===== src/rtl/result_framer_if.sv =====
// result_framer_if
//   Bundles the two buses of the result framer:
//     upstream read bus : rd_sop (request), rd_vld, rd_data[15:0], rd_eop
//     downstream stream : out_valid, out_ready, out_data[7:0], out_last
//   master : the framer side (drives rd_sop and the byte stream)
//   slave  : the store/consumer side (drives read words and out_ready)
interface result_framer_if;
  logic        rd_sop;
  logic        rd_vld;
  logic [15:0] rd_data;
  logic        rd_eop;
  logic        out_valid;
  logic        out_ready;
  logic [7:0]  out_data;
  logic        out_last;

  modport master (
    output rd_sop, out_valid, out_data, out_last,
    input  rd_vld, rd_data, rd_eop, out_ready
  );

  modport slave (
    input  rd_sop, out_valid, out_data, out_last,
    output rd_vld, rd_data, rd_eop, out_ready
  );
endinterface


===== src/rtl/result_framer.sv =====
// result_framer
//   On start, requests one 8-word packet from an upstream result store,
//   captures it, and emits an 18-byte frame: header, 16 data bytes
//   (high byte first), then a modulo-256 checksum of the data bytes.
//   Malformed packets and capture timeouts set a sticky frame_err.
// Ports
//   clk       : clock, rising edge
//   rst       : synchronous active-high reset
//   start     : frame request, accepted only when idle
//   bus       : result_framer_if.master (read bus + byte stream)
//   busy      : high whenever not idle
//   frame_err : sticky error, cleared by rst or an accepted start
//   frame_cnt : completed-frame counter, wraps
module result_framer #(
  parameter int          TIMEOUT = 16,
  parameter logic [7:0]  HDR     = 8'hA5
) (
  input  logic                  clk,
  input  logic                  rst,
  input  logic                  start,
  result_framer_if.master       bus,
  output logic                  busy,
  output logic                  frame_err,
  output logic [7:0]            frame_cnt
);

  localparam int TW = $clog2(TIMEOUT + 1);

  typedef enum logic [1:0] {IDLE, REQ, CAPTURE, SEND} state_t;

  state_t        state, state_nxt;
  logic [15:0]   word_buf [8];
  logic [2:0]    wcnt;
  logic [TW-1:0] tcnt;
  logic [4:0]    idx, idx_nxt;
  logic [7:0]    csum;
  logic          abort;
  logic          xfer;

  // Frame byte at index i: 0 = header, 1..16 = data (high byte first), 17 = checksum.
  function automatic logic [7:0] byte_at(input logic [4:0] i);
    logic [3:0]  j;
    logic [15:0] w;
    j = 4'(i - 5'd1);
    w = word_buf[j[3:1]];
    if (i == 5'd0)
      byte_at = HDR;
    else if (i == 5'd17)
      byte_at = csum;
    else
      byte_at = j[0] ? w[7:0] : w[15:8];
  endfunction

  always_comb begin
    state_nxt = state;
    idx_nxt   = idx;
    abort     = 1'b0;
    xfer      = 1'b0;
    case (state)
      IDLE: if (start) state_nxt = REQ;
      REQ:  state_nxt = CAPTURE;
      CAPTURE: begin
        if (bus.rd_vld && bus.rd_eop && wcnt == 3'd7) begin
          state_nxt = SEND;
          idx_nxt   = 5'd0;
        end else if (bus.rd_eop || (bus.rd_vld && wcnt == 3'd7) ||
                     tcnt == TW'(TIMEOUT - 1)) begin
          // Early/late end-of-packet or no completion in time: drop the packet.
          abort     = 1'b1;
          state_nxt = IDLE;
        end
      end
      SEND: begin
        if (bus.out_valid && bus.out_ready) begin
          xfer = 1'b1;
          if (idx == 5'd17) begin
            state_nxt = IDLE;
            idx_nxt   = 5'd0;
          end else begin
            idx_nxt = idx + 5'd1;
          end
        end
      end
      default: state_nxt = IDLE;
    endcase
  end

  // Control and registered outputs; outputs are loaded from the next state so
  // they line up with the state they belong to.
  always_ff @(posedge clk) begin
    if (rst) begin
      state         <= IDLE;
      idx           <= 5'd0;
      wcnt          <= 3'd0;
      tcnt          <= '0;
      bus.rd_sop    <= 1'b0;
      bus.out_valid <= 1'b0;
      bus.out_last  <= 1'b0;
      bus.out_data  <= 8'd0;
      busy          <= 1'b0;
      frame_err     <= 1'b0;
      frame_cnt     <= 8'd0;
    end else begin
      state         <= state_nxt;
      idx           <= idx_nxt;
      bus.rd_sop    <= (state_nxt == REQ);
      bus.out_valid <= (state_nxt == SEND);
      bus.out_last  <= (state_nxt == SEND) && (idx_nxt == 5'd17);
      bus.out_data  <= (state_nxt == SEND) ? byte_at(idx_nxt) : 8'd0;
      busy          <= (state_nxt != IDLE);

      if (state == IDLE && start)
        frame_err <= 1'b0;
      else if (abort)
        frame_err <= 1'b1;

      if (xfer && idx == 5'd17)
        frame_cnt <= frame_cnt + 8'd1;

      if (state == CAPTURE) begin
        tcnt <= tcnt + TW'(1);
        if (bus.rd_vld) wcnt <= wcnt + 3'd1;
      end else begin
        tcnt <= '0;
        wcnt <= 3'd0;
      end
    end
  end

  // Capture datapath: word storage and running checksum.
  always_ff @(posedge clk) begin
    if (state == REQ)
      csum <= 8'd0;
    else if (state == CAPTURE && bus.rd_vld)
      csum <= csum + bus.rd_data[15:8] + bus.rd_data[7:0];
    if (state == CAPTURE && bus.rd_vld)
      word_buf[wcnt] <= bus.rd_data;
  end

endmodule


===== src/flat_wrapper.sv =====
// flat-port wrapper written by rule: the top's interface ports become plain ports
module result_framer_flat 
#(
  parameter int          TIMEOUT = 16,
  parameter logic [7:0]  HDR     = 8'hA5
)
  (clk, rst, start, busy, frame_err, frame_cnt, bus_rd_sop, bus_out_valid, bus_out_data, bus_out_last, bus_rd_vld, bus_rd_data, bus_rd_eop, bus_out_ready);
  result_framer_if bus_i ();
  input  logic clk;
  input  logic rst;
  input  logic start;
  output logic busy;
  output logic frame_err;
  output logic [7:0] frame_cnt;
  output wire logic [$bits(bus_i.rd_sop)-1:0] bus_rd_sop;
  output wire logic [$bits(bus_i.out_valid)-1:0] bus_out_valid;
  output wire logic [$bits(bus_i.out_data)-1:0] bus_out_data;
  output wire logic [$bits(bus_i.out_last)-1:0] bus_out_last;
  input wire logic [$bits(bus_i.rd_vld)-1:0] bus_rd_vld;
  input wire logic [$bits(bus_i.rd_data)-1:0] bus_rd_data;
  input wire logic [$bits(bus_i.rd_eop)-1:0] bus_rd_eop;
  input wire logic [$bits(bus_i.out_ready)-1:0] bus_out_ready;
  assign bus_rd_sop = bus_i.rd_sop;
  assign bus_out_valid = bus_i.out_valid;
  assign bus_out_data = bus_i.out_data;
  assign bus_out_last = bus_i.out_last;
  assign bus_i.rd_vld = bus_rd_vld;
  assign bus_i.rd_data = bus_rd_data;
  assign bus_i.rd_eop = bus_rd_eop;
  assign bus_i.out_ready = bus_out_ready;
  result_framer #(.TIMEOUT(TIMEOUT), .HDR(HDR)) u_core (.clk(clk), .rst(rst), .start(start), .bus(bus_i), .busy(busy), .frame_err(frame_err), .frame_cnt(frame_cnt));
endmodule

===== config.mk =====
export PLATFORM = ihp-sg13g2
export DESIGN_NAME = result_framer_flat
export DESIGN_NICKNAME = d
export VERILOG_FILES = /design/src/rtl/result_framer_if.sv /design/src/rtl/result_framer.sv /design/src/flat_wrapper.sv
export SDC_FILE = /design/constraint.sdc
export NUM_CORES = 1
export LEC_CHECK = 0
export ABC_AREA = 1
export ABC_CLOCK_PERIOD_IN_PS = 3900
export BUFFER_PORTS_ARGS = -buffer_cell sg13g2_buf_2
export CORE_AREA = 20 20 179 182
export CTS_CLUSTER_SIZE = 4
export DETAILED_ROUTE_END_ITERATION = 16
export DIE_AREA = 0 0 199 202
export PLACE_DENSITY_LB_ADDON = 0.1
export SYNTH_ARGS = -nofsm -noshare
export SYNTH_HDL_FRONTEND = slang
export SYNTH_SLANG_ARGS = --single-unit

===== constraint.sdc =====
create_clock -name clk -period 3.9 [get_ports clk]
set_clock_uncertainty 0.2 [all_clocks]
set_input_delay 0.78 -clock clk [delete_from_list [all_inputs] [get_ports clk]]
set_output_delay 0.78 -clock clk [all_outputs]
set_load 0.01 [all_outputs]

===== ihp-sg13g2_excerpts/config.mk =====
# Excerpt of ihp-sg13g2/config.mk
# A value set with ?= is a default, which the design's own settings replace.
export DONT_USE_CELLS += \
sg13g2_lgcp_1 \
sg13g2_sighold \
sg13g2_slgcp_1 \
sg13g2_dfrbp_2
export IO_PLACER_V ?= Metal2
export IO_PLACER_H ?= Metal3
export MIN_ROUTING_LAYER    ?= Metal2
export MAX_ROUTING_LAYER    ?= Metal5

===== ihp-sg13g2_excerpts/tech.lef =====
# Excerpt of ihp-sg13g2/lef/sg13g2_tech.lef
LAYER Metal1
  TYPE ROUTING ;
  DIRECTION HORIZONTAL ;
  PITCH 0.42 ;
  WIDTH 0.16 ;
END Metal1
LAYER Metal2
  TYPE ROUTING ;
  DIRECTION VERTICAL ;
  PITCH 0.48 ;
  WIDTH 0.20 ;
END Metal2
LAYER Metal3
  TYPE ROUTING ;
  DIRECTION HORIZONTAL ;
  PITCH 0.42 ;
  WIDTH 0.20 ;
END Metal3
LAYER Metal4
  TYPE ROUTING ;
  DIRECTION VERTICAL ;
  PITCH 0.48 ;
  WIDTH 0.20 ;
END Metal4
LAYER Metal5
  TYPE ROUTING ;
  DIRECTION HORIZONTAL ;
  PITCH 0.42 ;
  WIDTH 0.20 ;
END Metal5
# Excerpt of ihp-sg13g2/lef/sg13g2_stdcell.lef
SITE CoreSite
  CLASS CORE ;
  SIZE 0.48 BY 3.78 ;
END CoreSite

===== ihp-sg13g2_excerpts/setRC.tcl =====
# Excerpt of ihp-sg13g2/setRC.tcl
# kohm/um and pF/um, for estimates until the routed wires are extracted.
set_layer_rc -layer Metal2 -resistance 2.53519E-03 -capacitance 1.69121E-04
set_layer_rc -layer Metal3 -resistance 1.54329E-03 -capacitance 1.82832E-04
set_layer_rc -layer Metal4 -resistance 6.31424E-04 -capacitance 1.66454E-04
set_layer_rc -layer Metal5 -resistance 6.84051E-04 -capacitance 8.57431E-05
set_wire_rc -signal -resistance 2.07259E-03 -capacitance 1.73072E-04
set_wire_rc -clock -resistance 2.48603E-03 -capacitance 1.44812E-04

===== ihp-sg13g2_excerpts/cells.lib =====
/* An excerpt, not the whole library; the values are those that the flow read. Cells: for some kinds
   of gate, the type with the most total area after synthesis of run 1. Some cells of the worst
   setup path after layout of run 1 are included. Delay tables are given for some arcs of that path,
   cut to the rows and columns near its slews and loads. Other cells, attributes and tables are
   omitted. */
/* ihp-sg13g2/lib/sg13g2_stdcell_typ_1p20V_25C.lib */
library (sg13g2_stdcell_typ_1p20V_25C) {
  delay_model : table_lookup;
  capacitive_load_unit (1,pf);
  leakage_power_unit : "1pW";
  time_unit : "1ns";
  voltage_unit : "1V";
  nom_temperature : 25;
  nom_voltage : 1.2;
  operating_conditions (sg13g2_stdcell_typ_1p20V_25C) {
    process : 1;
    temperature : 25;
    voltage : 1.2;
  }
  lu_table_template (TIMING_DELAY_7x7ds1) {
    variable_1 : input_net_transition;
    variable_2 : total_output_net_capacitance;
  }
  cell (sg13g2_a21oi_1) {
    area : 9.072;
    cell_leakage_power : 114.477;
    pin (Y) {
      direction : "output";
      function : "!((A1*A2)+B1)";
      max_capacitance : 0.3;
      timing () {
        related_pin : "A2";
        timing_sense : negative_unate;
        timing_type : combinational;
        cell_rise (TIMING_DELAY_7x7ds1) {
          index_1 ("0.0186, 0.0966");
          index_2 ("0.001, 0.0234, 0.039");
          values ( \
            "0.0549455, 0.186451, 0.276798", \
            "0.0831245, 0.219637, 0.310125" \
          );
        }
      }
    }
    pin (A1) {
      direction : "input";
      capacitance : 0.00301392;
    }
    pin (A2) {
      direction : "input";
      capacitance : 0.00304949;
    }
    pin (B1) {
      direction : "input";
      capacitance : 0.00287829;
    }
  }
  cell (sg13g2_buf_2) {
    area : 9.072;
    pin (X) {
      direction : "output";
      function : "A";
      max_capacitance : 0.6;
      timing () {
        related_pin : "A";
        timing_sense : positive_unate;
        timing_type : combinational;
        cell_rise (TIMING_DELAY_7x7ds1) {
          index_1 ("0.0186, 0.0966");
          index_2 ("0.001, 0.0468, 0.078");
          values ( \
            "0.0560683, 0.126202, 0.169967", \
            "0.0935084, 0.164723, 0.20844" \
          );
        }
      }
    }
    pin (A) {
      direction : "input";
      capacitance : 0.00261926;
    }
  }
  cell (sg13g2_dfrbpq_1) {
    area : 48.9888;
    cell_leakage_power : 510.516;
    pin (Q) {
      direction : "output";
      function : "IQ";
      max_capacitance : 0.3;
    }
    pin (CLK) {
      direction : "input";
      capacitance : 0.00276968;
    }
    pin (D) {
      direction : "input";
      capacitance : 0.00141962;
    }
    pin (RESET_B) {
      direction : "input";
      capacitance : 0.00508666;
    }
    ff (IQ,IQN) {
      clear : "RESET_B'";
      clocked_on : "CLK";
      next_state : "D";
    }
  }
  cell (sg13g2_inv_1) {
    area : 5.4432;
    pin (Y) {
      direction : "output";
      function : "!(A)";
      max_capacitance : 0.3;
      timing () {
        related_pin : "A";
        timing_sense : negative_unate;
        timing_type : combinational;
        cell_fall (TIMING_DELAY_7x7ds1) {
          index_1 ("0.0966, 0.174");
          index_2 ("0.001, 0.0234, 0.039, 0.0648");
          values ( \
            "0.0396842, 0.11785, 0.155482, 0.21366", \
            "0.0504068, 0.151895, 0.196172, 0.259858" \
          );
        }
      }
    }
    pin (A) {
      direction : "input";
      capacitance : 0.00286745;
    }
  }
  cell (sg13g2_nand2_1) {
    area : 7.2576;
    cell_leakage_power : 81.2456;
    pin (Y) {
      direction : "output";
      function : "!(A*B)";
      max_capacitance : 0.3;
    }
    pin (A) {
      direction : "input";
      capacitance : 0.00288593;
    }
    pin (B) {
      direction : "input";
      capacitance : 0.00297812;
    }
  }
  cell (sg13g2_nand2_2) {
    area : 10.8864;
    pin (Y) {
      direction : "output";
      function : "!(A*B)";
      max_capacitance : 0.6;
      timing () {
        related_pin : "B";
        timing_sense : negative_unate;
        timing_type : combinational;
        cell_fall (TIMING_DELAY_7x7ds1) {
          index_1 ("0.0186, 0.0966");
          index_2 ("0.001, 0.0468, 0.078");
          values ( \
            "0.0335398, 0.133185, 0.199677", \
            "0.0573555, 0.170153, 0.237361" \
          );
        }
      }
    }
    pin (A) {
      direction : "input";
      capacitance : 0.00559162;
    }
    pin (B) {
      direction : "input";
      capacitance : 0.00571313;
    }
  }
  cell (sg13g2_nor2_1) {
    area : 7.2576;
    cell_leakage_power : 82.9235;
    pin (Y) {
      direction : "output";
      function : "!(A+B)";
      max_capacitance : 0.3;
    }
    pin (A) {
      direction : "input";
      capacitance : 0.00304068;
    }
    pin (B) {
      direction : "input";
      capacitance : 0.00291906;
    }
  }
  cell (sg13g2_nor2_2) {
    area : 10.8864;
    pin (Y) {
      direction : "output";
      function : "!(A+B)";
      max_capacitance : 0.3;
      timing () {
        related_pin : "B";
        timing_sense : negative_unate;
        timing_type : combinational;
        cell_rise (TIMING_DELAY_7x7ds1) {
          index_1 ("0.0186, 0.0966, 0.174");
          index_2 ("0.001, 0.0234");
          values ( \
            "0.0310609, 0.0993172", \
            "0.0515849, 0.133242", \
            "0.062146, 0.161613" \
          );
        }
      }
    }
    pin (A) {
      direction : "input";
      capacitance : 0.00580332;
    }
    pin (B) {
      direction : "input";
      capacitance : 0.00560432;
    }
  }
  cell (sg13g2_o21ai_1) {
    area : 9.072;
    cell_leakage_power : 126.64;
    pin (Y) {
      direction : "output";
      function : "!((A1+A2)*B1)";
      max_capacitance : 0.3;
    }
    pin (A1) {
      direction : "input";
      capacitance : 0.00337155;
    }
    pin (A2) {
      direction : "input";
      capacitance : 0.0033406;
    }
    pin (B1) {
      direction : "input";
      capacitance : 0.00320963;
    }
  }
}

Use of the excerpt's cells after synthesis of run 1.
Cells by type: dfrbpq_1 (number 172, total area 8426.1 µm²); nand2_1 (number 204, total area 1480.6 µm²); o21ai_1 (number 162, total area 1469.7 µm²); a21oi_1 (number 54, total area 489.9 µm²); nor2_1 (number 54, total area 391.9 µm²); inv_1 (number 65, total area 353.8 µm²); nand2_2 (number 8, total area 87.1 µm²); buf_2 (number 9, total area 81.6 µm²); nor2_2 (number 7, total area 76.2 µm²); other types (20) (number 276, total area 2859.2 µm²); total (number 1011, total area 15716.0 µm²).

Worst setup path after layout of run 1, arc by arc. Loads are pin plus wire capacitance. Wire resistance can move a delay away from a plain table lookup.

Path kind: input -> register. Input arrival: 0.7800 ns.

Arc by arc: buf_2 (pins A to X, edge in and out rise to rise, input wire delay 0.0000 ns, input slew 0.0001 ns, fanout 4, load capacitance 0.0213 pF, arc delay 0.0780 ns, arrival at the output 0.8581 ns); nand2_2 (pins B to Y, edge in and out rise to fall, input wire delay 0.0004 ns, input slew 0.0526 ns, fanout 2, load capacitance 0.0103 pF, arc delay 0.0653 ns, arrival at the output 0.9238 ns); nor2_2 (pins B to Y, edge in and out fall to rise, input wire delay 0.0001 ns, input slew 0.0504 ns, fanout 3, load capacitance 0.0113 pF, arc delay 0.0733 ns, arrival at the output 0.9972 ns); nand3_1 (pins A to Y, edge in and out rise to fall, input wire delay 0.0001 ns, input slew 0.0666 ns, fanout 5, load capacitance 0.0263 pF, arc delay 0.2200 ns, arrival at the output 1.2173 ns); nand3_1 (pins A to Y, edge in and out fall to rise, input wire delay 0.0006 ns, input slew 0.2328 ns, fanout 1, load capacitance 0.0040 pF, arc delay 0.0830 ns, arrival at the output 1.3009 ns); nand2_1 (pins A to Y, edge in and out rise to fall, input wire delay 0.0000 ns, input slew 0.0683 ns, fanout 2, load capacitance 0.0097 pF, arc delay 0.0856 ns, arrival at the output 1.3865 ns); buf_1 (pins A to X, edge in and out fall to fall, input wire delay 0.0001 ns, input slew 0.0717 ns, fanout 8, load capacitance 0.0416 pF, arc delay 0.1717 ns, arrival at the output 1.5582 ns); nand2_2 (pins B to Y, edge in and out fall to rise, input wire delay 0.0004 ns, input slew 0.1337 ns, fanout 5, load capacitance 0.0396 pF, arc delay 0.1343 ns, arrival at the output 1.6929 ns); inv_1 (pins A to Y, edge in and out rise to fall, input wire delay 0.0005 ns, input slew 0.1125 ns, fanout 5, load capacitance 0.0248 pF, arc delay 0.1282 ns, arrival at the output 1.8216 ns); nor2_2 (pins B to Y, edge in and out fall to rise, input wire delay 0.0002 ns, input slew 0.0950 ns, fanout 3, load capacitance 0.0117 pF, arc delay 0.0899 ns, arrival at the output 1.9117 ns); buf_1 (pins A to X, edge in and out rise to rise, input wire delay 0.0001 ns, input slew 0.0746 ns, fanout 8, load capacitance 0.0450 pF, arc delay 0.1996 ns, arrival at the output 2.1114 ns); buf_1 (pins A to X, edge in and out rise to rise, input wire delay 0.0002 ns, input slew 0.1883 ns, fanout 8, load capacitance 0.0360 pF, arc delay 0.2084 ns, arrival at the output 2.3200 ns); buf_1 (pins A to X, edge in and out rise to rise, input wire delay 0.0010 ns, input slew 0.1527 ns, fanout 8, load capacitance 0.0430 pF, arc delay 0.2194 ns, arrival at the output 2.5404 ns); nand3_1 (pins B to Y, edge in and out rise to fall, input wire delay 0.0005 ns, input slew 0.1806 ns, fanout 1, load capacitance 0.0047 pF, arc delay 0.1238 ns, arrival at the output 2.6647 ns); nand3_1 (pins B to Y, edge in and out fall to rise, input wire delay 0.0000 ns, input slew 0.0803 ns, fanout 1, load capacitance 0.0128 pF, arc delay 0.0913 ns, arrival at the output 2.7560 ns); nand3_1 (pins B to Y, edge in and out rise to fall, input wire delay 0.0003 ns, input slew 0.0857 ns, fanout 1, load capacitance 0.0054 pF, arc delay 0.1036 ns, arrival at the output 2.8599 ns); a21oi_1 (pins A2 to Y, edge in and out fall to rise, input wire delay 0.0001 ns, input slew 0.0730 ns, fanout 1, load capacitance 0.0022 pF, arc delay 0.0819 ns, arrival at the output 2.9418 ns).

Arrival time: 2.9418 ns. Required time: 3.9471 ns. Setup slack: 1.0053 ns.

==> results of run 1 <==
-- layout by cell type, fill, tap and decap left out, types with 42 or more instances in the layout --
| master | netlist | final |
|---|---|---|
| buf_1 | 36 | 75 |
| inv_1 | 65 | 77 |
| a21oi_1 | 54 | 54 |
| nor2_1 | 54 | 54 |
| tiehi | 1 | 172 |
| dfrbpq_1 | 172 | 172 |
| nand2_1 | 204 | 204 |
| buf_2 | 9 | 42 |
| nand2b_1 | 51 | 51 |
| o21ai_1 | 162 | 162 |
| nand3_1 | 83 | 83 |
-- cell usage after synthesis --
cell type | number | area (sq um)
a21o_1 | 2 | 25.4
a21oi_1 | 54 | 490
a22oi_1 | 9 | 97.6
and2_1 | 1 | 9.07
buf_1 | 36 | 261
buf_16 | 1 | 45.4
buf_2 | 9 | 81.6
buf_4 | 6 | 87.1
buf_8 | 8 | 189
dfrbpq_1 | 172 | 8430
inv_1 | 65 | 354
inv_2 | 5 | 36.3
mux2_1 | 2 | 36.3
nand2_1 | 204 | 1480
nand2_2 | 8 | 87.1
nand2b_1 | 51 | 463
nand3_1 | 83 | 753
nand3b_1 | 14 | 178
nand4_1 | 3 | 32.7
nor2_1 | 54 | 392
nor2_2 | 7 | 76.2
nor2b_1 | 10 | 90.7
nor3_1 | 15 | 136
nor3_2 | 1 | 16.3
o21ai_1 | 162 | 1470
or2_1 | 2 | 18.1
tiehi | 1 | 7.26
xnor2_1 | 14 | 203
xor2_1 | 12 | 174
-- worst max path at each step --
stage,endpoint,cells past startpoint
final,u_core.bus.out_data[1],17
after global routing,u_core.bus.out_data[1],17
after CTS,u_core.bus.out_data[4],17
after detailed placement,u_core.bus.out_data[4],17
after global placement,u_core.bus.out_data[1],17
after floorplan,u_core.bus.out_data[1],19
-- state kept, by name (all words and copies together) (netlist names) --
signal	count
u_core.word_buf	128
u_core.bus.rd_sop	1
u_core.bus.out_last	1
u_core.bus.out_valid	1
u_core.state	2
u_core.busy	1
u_core.idx	5
u_core.bus.out_data	8
u_core.frame_err	1
u_core.frame_cnt	8
u_core.csum	8
u_core.tcnt	5
u_core.wcnt	3
-- worst max-delay path: stages --
cell	delay, ps
buf_2	80
nand2_2	70
nor2_2	70
nand3_1	220
nand3_1	80
nand2_1	90
buf_1	170
nand2_2	130
inv_1	130
nor2_2	90
buf_1	200
buf_1	210
buf_1	220
nand3_1	120
nand3_1	90
nand3_1	100
a21oi_1	80
-- cell type report --
type	instances	area [sq um]
Sequential cell	172	8430
Fill cell	1112	6360
Multi-Input combinational cell	708	6230
Clock buffer	49	1500
Tie cell	172	1250
Timing Repair Buffer	117	925
Inverter	70	390
Clock inverter	12	65.3
-- routing by layer --
metal | track usage | part of all wire | up-vias
Metal2 | 0.233 | 0.49 | 3225
Metal4 | 0.000218 | 0.037 | 0
Metal3 | 0.176 | 0.48 | 182
Metal1 | - | - | 3857
Metal5 | 0 | 0 | -
-- stage by stage --
stage          total power [mW]   util  instance area (sq um)  setup slack (ps)
2_1_floorplan              2.73      -                  17000              1490
3_3_place_gp               2.79  0.685                  17200               753
3_5_place_dp               2.79  0.685                  17200               667
4_1_cts                    4.59  0.747                  18800              1060
5_1_grt                    4.71  0.747                  18800               852
6_report                   4.58  0.747                  18800              1010
-- power by group through the flow --
stage | Combinational [mW] | Clock (mW) | Sequential [mW]
6_report | 0.230 | 1.80 | 2.55
5_1_grt | 0.258 | 1.90 | 2.56
4_1_cts | 0.226 | 1.81 | 2.55
3_5_place_dp | 0.224 | 0 | 2.57
3_3_place_gp | 0.218 | 0 | 2.57
2_1_floorplan | 0.177 | 0 | 2.55
-- logic make-up (layout without fill, tap and decap cells) --
logic type / Yosys count / count (layout) / share of synthesized area
other: 1 / 172 / 0.000462
muxes: 2 / 2 / 0.00231
AOI/OAI and AO/OA: 227 / 227 / 0.133
buffers and inverters: 130 / 248 / 0.0671
and+or+nand+nor: 453 / 453 / 0.237
DFF: 172 / 172 / 0.536
xor gates and xnor gates: 26 / 26 / 0.0240
==> impl_results.md, run 1 <==
- Root buffer cell: buf_8
- Worst Hold Endpoint: u_core.tcnt[0]
- Iter 0 DRT Violations: 409
- Type of the worst setup path: input pin to register
- Post-CTS Repair Setup Buffers: 0
- Cts repair resizes: 0
- Clk pin slew, worst setup/hold paths: 30 ps
- CP Data Arrival Time: 2940 ps
- Worst setup startpoint: bus_rd_vld
- Fin nets: 1312
- Chip height: 202 microns
- Clock buffer depth: 3
- Critical Path RT: 3950 ps
- Worst-Skew Late Latency: 370 ps
- Core Rows: 42
- Power per cell area: 244 nW/um^2
- Remaining global-route overflow: 0
- Crit-path max FO: 8
- # diodes: 0
- Max capacitance violation total: 0
- Metal4 WL: 1090 microns
- Switching Fraction: 0.164
- Failing checks: fanout limit
- CTS buffer count: 49
- Internal power: 3.83 mW
- Final Hold Vio Count: 0
- Critical Path Source Type: input pin
- Vias in the first global route: 7415
- Setup TNS: 0 ps
- Unrepaired setup endpoints after global routing: false
- Switching pwr: 751 uW
- Hold path start: u_core.tcnt[0]
- Routed wl Metal3: 14200 microns
- DRC violations left: 0
- Clock share of power: 0.393
- Core region area: 25100 sq um
- R2R Path End: u_core.bus.out_data[1]
- Seq pwr share: 0.557
- P&R area growth vs syn: 19.5%
- CTS tree: built
- Fin crit share: 0.742
- Cell Area, Synth: 15700 sq um
- Final Non-Filler Cells: 1300
- CTS Hold Bufs: 0
- Post-DP HPWL: 23000 microns
- Flop2flop setup slack: 1250 ps
- Logic pwr share: 0.050
- Outcome: complete, but fails checks
- GRT Resource Usage Total: 0.101
- Via count: 7264
- Routability cong.: 0.526
- Placed cell count: 1239
- Synth warn: 1
- Die area: 40200 sq um
- Chip width: 199 microns
- Post-synthesis sequential area ratio: 0.536
- Fin Hold WS: 71.7 ps
- Tmin final: 2890 ps
- Critical Path End Type: register
- Max-slew violations: 0
- Initial Utilization: 0.625
- H-Tree Depth: 5
- Leakage: 510 nW
- FF+latch count, synth: 172
- Max-fanout violation count: 1
- Worst Reg-to-Reg Cells: 16
- Initial antenna violation count: 0
- Final wirelength: 29800 microns
- Wire length of the first global-routing pass: 47100 microns
- Worst-margin pin slew: 606 ps
- Routed vias/inst: 5.59
- Slew HR: 0.758
- Clock sink count: 172
- Tap cells: 0
- Post-synth cell types: 29
- Fmax: 345 MHz
- Post-Synthesis Cells: 1011
- Wire per inst: 22.9 microns
- WL Metal2: 14500 microns
- Avg Cell Area, Syn: 15.5 sq um
- Largest net degree at the start of global routing: 17
- DR pass1 iterations: 5
- Antenna viol nets, final: 0
- Ports: 43
- Hold Crit Class: register to register
- Share of cells above drive strength 1: 0.0862
- Reg2reg start: u_core.wcnt[1]
- Port buffer count: 42
- Peak supply drop: 6.87 mV
- Setup violations, final: 0
- Hold Crit Depth: 1
Note: power is estimated with default switching activity, not from simulation.
==> run 2, diff against run 1 <==
Settings changed: ABC_CLOCK_PERIOD_IN_PS 3900 to 2700, CORE_AREA 20 20 179 182 to 20 20 182 185, DIE_AREA 0 0 199 202 to 0 0 202 205.
Clock period 3.9 ns to 2.7 ns, I/O delays scaled along.
==> impl_results.md, run 2 (same netlist as run 1, synthesis figures left out) <==
- CP Data Arrival Time: 2290 ps
- Final Hold Vio Count: 0
- Ports: 43
- Fin nets: 1325
- Hold Crit Class: register to register
- Worst Reg-to-Reg Cells: 17
- Post-DP HPWL: 22700 microns
- Outcome: complete, but fails checks
- Core Util, Final: 0.738
- Max-fanout violation count: 1
- Max FFs per register: 128
- Wire per inst: 22.9 microns
- CTS buffer count: 49
- Leakage: 525 nW
- Max capacitance violation total: 0
- Routability cong.: 0.515
- Final Non-Filler Cells: 1313
- Tap cells: 0
- Fin crit share: 0.831
- Final worst slack: 455 ps
- Core region area: 25700 sq um
- Stages on the worst setup path: 18
- Initial Utilization: 0.612
- Pre-CTS WS: 132 ps
- Routed vias/inst: 5.62
- Largest net degree at the start of global routing: 17
- Critical Path Source Type: input pin
- Port buffer count: 42
- Most frequent cells in the layout: 204 x nand2_1, 172 x dfrbpq_1, 172 x tiehi, 162 x o21ai_1, 83 x nand3_1
- Fmax: 445 MHz
- Slew HR: 0.763
- Clock buffer depth: 3
- Initial antenna violation count: 0
- Most flops, register: u_core.word_buf
- Vias in the first global route: 7370
- P&R area growth vs syn: 20.6%
- Setup TNS: 0 ps
- DR pass1 iterations: 4
- Type of the worst setup path: input pin to register
- Iter 0 DRT Violations: 453
- Critical Path End Type: register
- Final wirelength: 30100 microns
- CTS Hold Bufs: 0
- Root buffer cell: buf_8
- Chip height: 205 microns
- Cells along the critical path: buf_2 > nand2_2 > nor2_2 > nand3_1 > nand3_1 > nand2_2 > nor2_2 > nand2_2 > nand2_2 > nand2_2 > buf_2 > buf_1 > buf_2 > nand2b_1 > nand3_1 > nand3_1 > nand3_1 > a21oi_1
- Failing checks: fanout limit
- Setup violations, final: 0
- Hold Crit Depth: 1
- GRT Resource Usage Total: 0.0983
- Final Total Pwr: 6.62 mW
- Clock sink count: 172
- Power per cell area: 350 nW/um^2
- Delay-heaviest family, CP: simple AND/OR/NAND/NOR gates
- Wire length of the first global-routing pass: 47400 microns
- Critical-path top delay cell: nand3_1
- Cts repair resizes: 0
- Antenna viol nets, final: 0
- H-Tree Depth: 5
- DRC violations left: 0
- Peak supply drop: 10.9 mV
- # diodes: 0
- Worst-Skew Late Latency: 370 ps
- Tmin final: 2240 ps
- Share of cells above drive strength 1: 0.0937
- Chip width: 202 microns
- Crit-path max FO: 7
- Remaining global-route overflow: 0
- Worst stage delay on the critical path: 210 ps
- CTS tree: built
- Die area: 41400 sq um
- WP buf/inv: 4
- Clk pin slew, worst setup/hold paths: 30 ps
- Filler cells: 1203
- Most common cell after layout, fill and taps aside: nand2_1
- Core Rows: 42
- Post-CTS Repair Setup Buffers: 0
- Placed cell count: 1252
- Unrepaired setup endpoints after global routing: false
- Via count: 7381
- Max-slew violations: 0
- Critical Path RT: 2750 ps
- Worst-margin pin slew: 595 ps
run 2: cell types whose count changed in the layout (fill, tap and decap cells not counted):
cell,before,now
buf_8,33,36
buf_4,0,1
buf_1,75,77
buf_2,42,49
run 2: cell type report:
class / instances / area, sq um / share of cell area
Sequential cell: 172 / 8430 / 0.445
Multi-Input combinational cell: 708 / 6230 / 0.329
Clock buffer: 49 / 1500 / 0.0794
Tie cell: 172 / 1250 / 0.0659
Timing Repair Buffer: 130 / 1090 / 0.0574
Inverter: 70 / 390 / 0.0206
Clock inverter: 12 / 65.3 / 0.00345
run 2: path summary, 6_finish.rpt:
kind                                      from                      to  slack (ps)
worst max register to register  u_core.wcnt[1]  u_core.bus.out_data[3]         470
worst min register to register  u_core.tcnt[0]          u_core.tcnt[0]          80
worst min-delay path            u_core.tcnt[0]          u_core.tcnt[0]          80
worst max-delay path                bus_rd_vld  u_core.bus.out_data[3]         460
run 2: where the power goes:
part           internal, mW  switching, mW
clock                  1.77          0.836
combinational         0.141          0.193
sequential             3.62         0.0643
run 2: per-stage QoR:
stage	hold slack, ps	instance area (sq um)
after CTS	82.3	19000
after global routing	96.7	19000
after floorplan	45.6	17000
after detailed placement	74.9	17400
final	83.5	19000
after global placement	58.8	17400
run 2: routing by layer:
layer / vias to the layer above / GRT usage / wire length (microns)
Metal1: 3875 / - / -
Metal2: 3335 / 0.230 / 15100
Metal3: 166 / 0.169 / 14300
Metal4: 5 / 0.000430 / 784
Metal5: - / 0 / 26
